===== src/rtl/multi_edge_pulse_fsm.sv =====
// multi_edge_pulse_fsm
// Multi-channel edge-to-pulse one-shot. Each channel watches a synchronous
// level input for a selectable edge and answers with a registered pulse of
// PULSE_LEN cycles, followed by HOLDOFF cycles during which new edges are
// ignored.
//
// Optional feature: define MULTI_EDGE_PULSE_MISSED_EN to build the sticky
// missed-edge flags. Without it, o_missed is tied to 0 and i_clear is ignored.
//
// Ports:
//   clk       system clock, rising edge
//   rst       synchronous, active-high reset
//   i_level   per-channel level inputs, already synchronous to clk
//   i_mode    per-channel edge mode, bits [2c+1:2c]:
//             00 rise, 01 fall, 10 both, 11 disabled
//   i_clear   clears all o_missed bits
//   o_pulse   registered one-shot pulses
//   o_busy    registered, high while the channel is pulsing or in holdoff
//   o_missed  sticky flags: an edge arrived while the channel was busy
//
// Channel FSM:
//   state    | meaning
//   ST_IDLE  | waiting for a qualifying edge
//   ST_PULSE | driving the pulse, cnt counts down the remaining cycles
//   ST_HOLD  | holdoff after the pulse, edges are dropped
module multi_edge_pulse_fsm #(
    parameter int NUM_CH    = 4,
    parameter int PULSE_LEN = 1,
    parameter int HOLDOFF   = 0
) (
    input  logic                  clk,
    input  logic                  rst,
    input  logic [NUM_CH-1:0]     i_level,
    input  logic [2*NUM_CH-1:0]   i_mode,
    input  logic                  i_clear,
    output logic [NUM_CH-1:0]     o_pulse,
    output logic [NUM_CH-1:0]     o_busy,
    output logic [NUM_CH-1:0]     o_missed
);

    localparam int CNT_MAX = (PULSE_LEN > HOLDOFF) ? PULSE_LEN : HOLDOFF;
    localparam int CW      = $clog2(CNT_MAX + 1);

    localparam logic [CW-1:0] PULSE_LOAD = CW'(PULSE_LEN - 1);
    localparam logic [CW-1:0] HOLD_LOAD  = CW'((HOLDOFF > 0) ? HOLDOFF - 1 : 0);

    localparam logic [1:0] ST_IDLE  = 2'b00;
    localparam logic [1:0] ST_PULSE = 2'b01;
    localparam logic [1:0] ST_HOLD  = 2'b10;

    logic [NUM_CH-1:0] prev;
    logic [NUM_CH-1:0] pulse_vec;
    logic [NUM_CH-1:0] busy_vec;
    logic [NUM_CH-1:0] miss_set;

    // Tracking i_level during reset as well means a level already high when
    // reset releases is not seen as a rising edge.
    always_ff @(posedge clk) begin
        prev <= i_level;
    end

    for (genvar c = 0; c < NUM_CH; c++) begin : g_ch
        logic [1:0]    state;
        logic [1:0]    state_nxt;
        logic [CW-1:0] cnt;
        logic [CW-1:0] cnt_nxt;
        logic          rise;
        logic          fall;
        logic          qual;

        assign rise = i_level[c] & ~prev[c];
        assign fall = ~i_level[c] & prev[c];

        always_comb begin
            qual = 1'b0;
            case (i_mode[2*c +: 2])
                2'b00:   qual = rise;
                2'b01:   qual = fall;
                2'b10:   qual = rise | fall;
                default: qual = 1'b0;
            endcase
        end

        always_comb begin
            state_nxt = state;
            cnt_nxt   = cnt;
            case (state)
                ST_IDLE: begin
                    if (qual) begin
                        state_nxt = ST_PULSE;
                        cnt_nxt   = PULSE_LOAD;
                    end
                end
                ST_PULSE: begin
                    if (cnt != '0) begin
                        cnt_nxt = cnt - CW'(1);
                    end else if (HOLDOFF > 0) begin
                        state_nxt = ST_HOLD;
                        cnt_nxt   = HOLD_LOAD;
                    end else begin
                        state_nxt = ST_IDLE;
                    end
                end
                ST_HOLD: begin
                    if (cnt != '0) begin
                        cnt_nxt = cnt - CW'(1);
                    end else begin
                        state_nxt = ST_IDLE;
                    end
                end
                default: begin
                    state_nxt = ST_IDLE;
                    cnt_nxt   = '0;
                end
            endcase
        end

        always_ff @(posedge clk) begin
            if (rst) begin
                state <= ST_IDLE;
                cnt   <= '0;
            end else begin
                state <= state_nxt;
                cnt   <= cnt_nxt;
            end
        end

        assign pulse_vec[c] = (state == ST_PULSE);
        assign busy_vec[c]  = (state == ST_PULSE) || (state == ST_HOLD);
        assign miss_set[c]  = qual & busy_vec[c];
    end

    always_ff @(posedge clk) begin
        if (rst) begin
            o_pulse <= '0;
            o_busy  <= '0;
        end else begin
            o_pulse <= pulse_vec;
            o_busy  <= busy_vec;
        end
    end

`ifdef MULTI_EDGE_PULSE_MISSED_EN
    logic [NUM_CH-1:0] missed_q;

    // A new miss in the same cycle as i_clear stays set.
    always_ff @(posedge clk) begin
        if (rst) begin
            missed_q <= '0;
        end else begin
            missed_q <= miss_set | (i_clear ? '0 : missed_q);
        end
    end

    assign o_missed = missed_q;
`else
    logic unused_ok;
    assign unused_ok = ^{i_clear, miss_set};
    assign o_missed  = '0;
`endif

endmodule

===== config.mk =====
export PLATFORM = asap7
export DESIGN_NAME = multi_edge_pulse_fsm
export DESIGN_NICKNAME = d
export VERILOG_FILES = /design/src/rtl/multi_edge_pulse_fsm.sv
export SDC_FILE = /design/constraint.sdc
export NUM_CORES = 1
export LEC_CHECK = 0
export BUFFER_PORTS_ARGS = -buffer_cell BUFx2_ASAP7_75t_R
export CAP_MARGIN = 20
export CORE_AREA = 1.2 1.2 5.4 5.6
export CORNER = WC
export CTS_CLUSTER_SIZE = 25
export DETAILED_ROUTE_END_ITERATION = 10
export DIE_AREA = 0 0 6.6 6.8
export GPL_TIMING_DRIVEN = 0
export PLACE_DENSITY = 0.74
export SLEW_MARGIN = 25
export SYNTH_ARGS = -nofsm -noshare
export SYNTH_HDL_FRONTEND = slang
export SYNTH_SLANG_ARGS = --single-unit

===== constraint.sdc =====
# times in ps, capacitances in fF
create_clock -name clk -period 225 [get_ports clk]
set_input_delay 33.75 -clock clk [delete_from_list [all_inputs] [get_ports clk]]
set_output_delay 33.75 -clock clk [all_outputs]
set_load 1 [all_outputs]

==> impl_metrics.csv, run 1 <==
group,metric,value,unit
global_routing,grt_start_max_net_pins,8,
global_routing,top_usage_layer,"M3",
worst_setup_path,cp_cell_sequence,"INVx1 > BUFx3 > BUFx6f",
worst_setup_path,start_kind,"register",
global_routing,grt_pass1_wl,176,µm
placement,dp_hpwl,92,µm
worst_setup_path,arrival,210,ps
clock_network,cts.sinks,12,
worst_setup_path,critical_path_depth,3,
placement,place.gp.congestion,0.450,
global_routing,gr-usage-m2,0.0541,
synthesis,synth_seq_cells,12,
power_and_ir_drop,p_leak,155,nW
sta,period_needed,244,ps
global_routing,grt_pass1_vias,496,
sta,layout_setup_ws,-18.6,ps
die,start_util,0.452,
sta,clock_skew,3.50,ps
sta,rsz0062_at_grt,"true",
sta,tns,-36.1,ps
run_status,violations,"negative setup slack",
worst_setup_path,worst_setup_path_end_kind,"output pin",
min_path,min_path_cells,2,
power_and_ir_drop,pwr-share-comb,0.172,
clock_network,cts_tree,"done",
routing,routed_wl,105,µm
worst_setup_path,r2r_cells,3,
die,die_y,6.80,µm
synthesis,netlist_instances,54,
routing,first_pass_iters,1,
power_and_ir_drop,switching_power,0.0242,mW
synthesis,synth_area,7.61,µm²
sta,finalSetupViolCount,2,
clock_network,clkTransAtPathRegs,35,ps
global_routing,use_m4,0.0343,
routing,via_per_inst,3.97,
clock_network,numCtsBuffers,3,
worst_setup_path,critical_path_class,"register to output pin",
worst_setup_path,critPathMaxFanout,2,
sta,max_freq,4110,MHz
sta,relSlewSlack,0.857,
die,die-area,44.9,µm²
power_and_ir_drop,vdd_drop_max,3.46,mV
global_routing,grt_overflow,0,
power_and_ir_drop,power_per_cell_area,9490,nW/µm²
run_status,status,"complete, but fails checks",
worst_setup_path,slowest_stage,"DFFHQNx1",
clock_network,worstSkewPairLatency,60,ps
routing,first_iter_violations,0,
die,io_pins,27,
die,num_rows,15,
power_and_ir_drop,switching_share,0.232,
routing,route.detailed.drc,0,
synthesis,yosysSeqAreaShare,0.460,
cells_and_area,nNetsFinal,101,
cells_and_area,area_growth,43.9,%
sta,whs,3.59,ps
routing,wl_per_cell,0.913,µm
global_routing,track_usage,0.0337,
worst_setup_path,worst-path-buf-inv,3,
power_and_ir_drop,clkPwrFrac,0.319,
worst_setup_path,required,191,ps
placement,port_buffers,21,
die,die_x,6.60,µm
routing,vias,457,
synthesis,ys_types,10,
power_and_ir_drop,pwr-share-seq,0.510,
sta,hold_viol_final,0,
worst_setup_path,crit_path_max_incr_delay,78,ps
min_path,min_path_type,"input pin to register",
worst_setup_path,critPathTopFamily,"flip-flops",
flow_run,maxCapViolCount,0,
die,coreArea,16.8,µm²
global_routing,use_m3,0.0563,
clock_network,htreeDepth,1,
synthesis,yosys_warnings,1,
routing,ant_nets,0,
clock_network,clock-root-buffer,"BUFx2",
sta,worst_slew_pin_slew,45.9,ps
sta,period_share,1.08,
sta,finalMaxSlewViolations,0,
cells_and_area,layout-drive-gt1-share,0.518,
cells_and_area,n_antenna_cell,0,
power_and_ir_drop,p_int,0.0796,mW
power_and_ir_drop,power,0.104,mW
clock_network,clockBufferDepth,2,
synthesis,synth.avg_cell_area,0.141,µm²
## cell usage after synthesis
master / instances / area [µm²]
DFFHQNx1: 12 / 3.50
INVx1: 9 / 0.394
BUFx2: 8 / 0.583
AND3x1: 4 / 0.350
BUFx6f: 4 / 0.583
NOR2x1: 4 / 0.350
NOR3x1: 4 / 0.642
OA211x2: 4 / 0.467
XNOR2x1: 4 / 0.700
TIELOx1: 1 / 0.0437
## area by class of cell
| type | instances | area, µm² |
|---|---|---|
| inverters | 9 | 0.394 |
| fillers | 99 | 5.89 |
| tie cells | 4 | 0.175 |
| multi-input cells | 20 | 2.51 |
| well taps | 30 | 0.875 |
| clock buffers | 4 | 0.335 |
| repair buffers | 26 | 2.11 |
| flip-flops and latches | 12 | 3.50 |
| plain buffers | 10 | 1.05 |
## placed cells by master, fill, tap and decap left out, drive strengths merged
master  count
TIELO       4
XNOR2       4
BUF        40
AND3        4
OA211       4
NOR2        4
INV         9
NOR3        4
DFFHQN     12
## cell families after synthesis
group / count (synthesis) / synth area share
compound gates: 4 / 0.0613
xor+xnor: 4 / 0.0920
buf+inv: 21 / 0.205
flops: 12 / 0.460
other cells: 1 / 0.00575
simple gates: 12 / 0.176
## worst register-to-register path: stages, from the launching register on
cell	delay (ps)
DFFHQNx1	91
AND3x1	42
OA211x2	41
BUFx6f	23
## power groups by stage
stage | registers [mW] | logic (mW) | clock network (mW)
global route | 0.0531 | 0.0190 | 0.0354
finish | 0.0530 | 0.0179 | 0.0331
CTS | 0.0530 | 0.0178 | 0.0336
global placement | 0.0547 | 0.0160 | 0
detailed placement | 0.0548 | 0.0163 | 0
floorplan | 0.0546 | 0.00996 | 0
## timing repair
item,in CTS,in global routing
resized for setup,7,4
endpoints found under the setup margin,5,8
hold endpoints to repair,8,0
hold buffers,5,0
setup buffers,0,0
## routing by layer
layer,vias to the layer above,wire length (µm)
M1,205,-
M2,210,36
M3,31,39
M4,11,18
M5,0,11
M6,0,0
M7,-,0
## worst paths after layout
| check | startpoint | endpoint | slack [ps] |
|---|---|---|---|
| setup / recovery | o_pulse[0] | o_pulse[0] | -19 |
| hold / removal | i_level[2] | prev[2] | 4 |
| setup reg to reg | prev[0] | g_ch[0].state[0] | 13 |
| hold reg to reg | g_ch[1].state[0] | o_pulse[1] | 74 |
## stage by stage
step | instance area, µm² | setup slack, ps | util | instances
3_5_place_dp | 10.1 | 12.4 | 0.603 | 108
3_3_place_gp | 10.1 | 14.9 | 0.603 | 108
2_1_floorplan | 7.74 | 16.5 | - | 57
5_1_grt | 10.9 | -30.3 | 0.650 | 115
4_1_cts | 10.9 | -19.9 | 0.647 | 115
6_report | 10.9 | -18.6 | 0.650 | 115
## flip-flops by register name, summed over array words and instances (netlist names)
name	flops
g_ch.state	4
o_pulse	4
prev	4
No activity file was read; power rests on OpenSTA's default activity.
==> run 2, diff against run 1 <==
--- a/config.mk
+++ b/config.mk
@@ -14,7 +14,7 @@
 export DIE_AREA = 0 0 6.6 6.8
 export GPL_TIMING_DRIVEN = 0
 export PLACE_DENSITY = 0.74
-export SLEW_MARGIN = 25
+export SLEW_MARGIN = 20
 export SYNTH_ARGS = -nofsm -noshare
 export SYNTH_HDL_FRONTEND = slang
 export SYNTH_SLANG_ARGS = --single-unit
==> constraint.sdc (replaced) <==
# times in ps, capacitances in fF
create_clock -name clk -period 225 [get_ports clk]
set_input_delay 33.75 -clock clk [delete_from_list [all_inputs] [get_ports clk]]
set_output_delay 33.75 -clock clk [all_outputs]
set_load 2 [all_outputs]
==> run 2 against run 1 <==
  * The run still ends with negative setup slack unresolved
  * Via count grew 1.8%
  * Sequential power is essentially flat
  * Flip-flop and latch count is the same
  * Clock-buffer cell count is the same
  * Cell count grew 1.7%
  * Wire length grew 2.9%
  * Global-route usage grew 0.12 points
  * Power grew 1.5%
  * First-iteration DRC count is the same
  * Core utilization grew 1.7 points
==> impl_metrics.csv, run 2 (synthesis gave the netlist of run 1 again) <==
group,metric,value,unit
routing,first_pass_iters,1,
worst_setup_path,arrival,212,ps
sta,period_share,1.09,
die,die-area,44.9,µm²
global_routing,grt_start_max_net_pins,8,
power_and_ir_drop,power_per_cell_area,9380,nW/µm²
power_and_ir_drop,p_int,0.0802,mW
die,io_pins,27,
clock_network,clockBufferDepth,2,
sta,hold_viol_final,0,
clock_network,clkTransAtPathRegs,35,ps
clock_network,clock-root-buffer,"BUFx2",
min_path,min_path_cells,2,
placement,dp_hpwl,92,µm
clock_network,cts_setup_buffers,0,
clock_network,cts_tree,"done",
worst_setup_path,critPathMaxFanout,2,
cells_and_area,fin_util,0.668,
worst_setup_path,crit_path_max_incr_delay,78,ps
run_status,status,"complete, but fails checks",
cells_and_area,n_antenna_cell,0,
global_routing,grt_overflow,0,
cells_and_area,final_common_cell,"BUFx2",
placement,pre_cts_ws,12.4,ps
routing,via_per_inst,3.97,
worst_setup_path,worst_setup_path_end_kind,"output pin",
worst_setup_path,slowest_stage,"DFFHQNx1",
worst_setup_path,cp_cell_sequence,"INVx1 > BUFx3 > BUFx6f",
sta,finalMaxSlewViolations,0,
worst_setup_path,r2r_cells,3,
cells_and_area,stdcell_count,117,
sta,layout_setup_ws,-20.3,ps
cells_and_area,nNetsFinal,103,
sta,rsz0062_at_grt,"true",
global_routing,grt_pass1_wl,182,µm
routing,first_iter_violations,0,
power_and_ir_drop,pwr-share-seq,0.502,
power_and_ir_drop,switching_power,0.0251,mW
placement,place_inst,108,
sta,worst_slew_pin_slew,45.9,ps
sta,max_freq,4080,MHz
routing,routed_wl,108,µm
cells_and_area,top_regs,"g_ch.state x4, o_pulse x4, prev x4",
placement,place.gp.congestion,0.450,
cells_and_area,mostFrequentLayoutCells,"26 x BUFx2, 12 x DFFHQNx1, 9 x INVx1",
run_status,violations,"negative setup slack",
worst_setup_path,critical_path_depth,3,
routing,ant_nets,0,
power_and_ir_drop,power,0.105,mW
cells_and_area,area_growth,47.7,%
sta,relSlewSlack,0.857,
die,num_rows,15,
clock_network,worstSkewPairLatency,60,ps
routing,routed-wl-m3,41,µm
routing,highest_layer,"M5",
routing,wl_per_cell,0.923,µm
power_and_ir_drop,clkPwrFrac,0.314,
routing,route.detailed.drc,0,
clock_network,numCtsBuffers,3,
global_routing,track_usage,0.0349,
worst_setup_path,critPathTopFamily,"flip-flops",
die,coreArea,16.8,µm²
die,start_util,0.452,
cells_and_area,layout-drive-gt1-share,0.529,
flow_run,maxCapViolCount,0,
power_and_ir_drop,p_leak,167,nW
sta,finalSetupViolCount,5,
routing,vias,465,
worst_setup_path,required,191,ps
routing,wl_m4,17,µm
cells_and_area,final_area,11.2,µm²
sta,clock_skew,3.50,ps
global_routing,grt_pass1_vias,510,
clock_network,htreeDepth,1,
routing,wl_m2,37,µm
worst_setup_path,start_kind,"register",
min_path,min_path_type,"input pin to register",
die,die_x,6.60,µm
power_and_ir_drop,pwr-share-comb,0.184,
die,die_y,6.80,µm
placement,port_buffers,21,
worst_setup_path,worst-path-buf-inv,3,
clock_network,cts.sinks,12,
sta,period_needed,245,ps
power_and_ir_drop,vdd_drop_max,3.50,mV
placement,place_area,10.1,µm²
worst_setup_path,critical_path_class,"register to output pin",
power_and_ir_drop,switching_share,0.238,
run 2: changes by cell type in the layout (fill, tap and decap cells not counted), sizes merged:
| cell | delta |
|---|---|
| BUF | +2 |
run 2: through the flow:
| step | TNS, ps | hold slack (ps) |
|---|---|---|
| 6_report | -80.2 | 3.59 |
| 5_1_grt | -167 | 0.00779 |
| 4_1_cts | -94.0 | 2.70 |
| 3_5_place_dp | 0 | 48.0 |
| 3_3_place_gp | 0 | 47.3 |
| 2_1_floorplan | 0 | 17.7 |
run 2: what timing repair did:
item,4_1_cts,5_1_grt
hold buffers,5,0
gates resized for setup,14,1
setup endpoints to repair,8,8
endpoints found under the hold margin,8,0
run 2: routing by layer:
| layer | vias up | GRT usage |
|---|---|---|
| M1 | 209 | - |
| M2 | 216 | 0.0558 |
| M3 | 29 | 0.0608 |
| M7 | - | 0 |
| M4 | 11 | 0.0333 |
| M6 | 0 | 0 |
| M5 | 0 | 0.0252 |
run 2: final cells by class:
type / count / area, µm²
tie cells: 4 / 0.175
repair buffers: 26 / 2.23
plain buffers: 12 / 1.22
clock buffers: 4 / 0.335
multi-input cells: 20 / 2.51
flip-flops and latches: 12 / 3.50
well taps: 30 / 0.875
fillers: 101 / 5.60
inverters: 9 / 0.394
run 2: power groups by stage:
stage | Combinational (mW) | Clock, mW | Sequential [mW]
6_report | 0.0194 | 0.0331 | 0.0530
5_1_grt | 0.0205 | 0.0354 | 0.0531
4_1_cts | 0.0194 | 0.0336 | 0.0530
3_5_place_dp | 0.0171 | 0 | 0.0548
3_3_place_gp | 0.0169 | 0 | 0.0547
2_1_floorplan | 0.0108 | 0 | 0.0546
run 2: worst paths after layout:
kind                            slack (ps)              from          endpoint
worst max register to register          13           prev[0]  g_ch[0].state[0]
worst min register to register          75  g_ch[1].state[0]        o_pulse[1]
worst min-delay path                     4        i_level[2]           prev[2]
worst max-delay path                   -20        o_pulse[0]        o_pulse[0]
run 2: worst register-to-register path: stages (launching register included):
cell and delay [ps]:
DFFHQNx1 91, AND3x1 42, OA211x2 41, BUFx6f 23
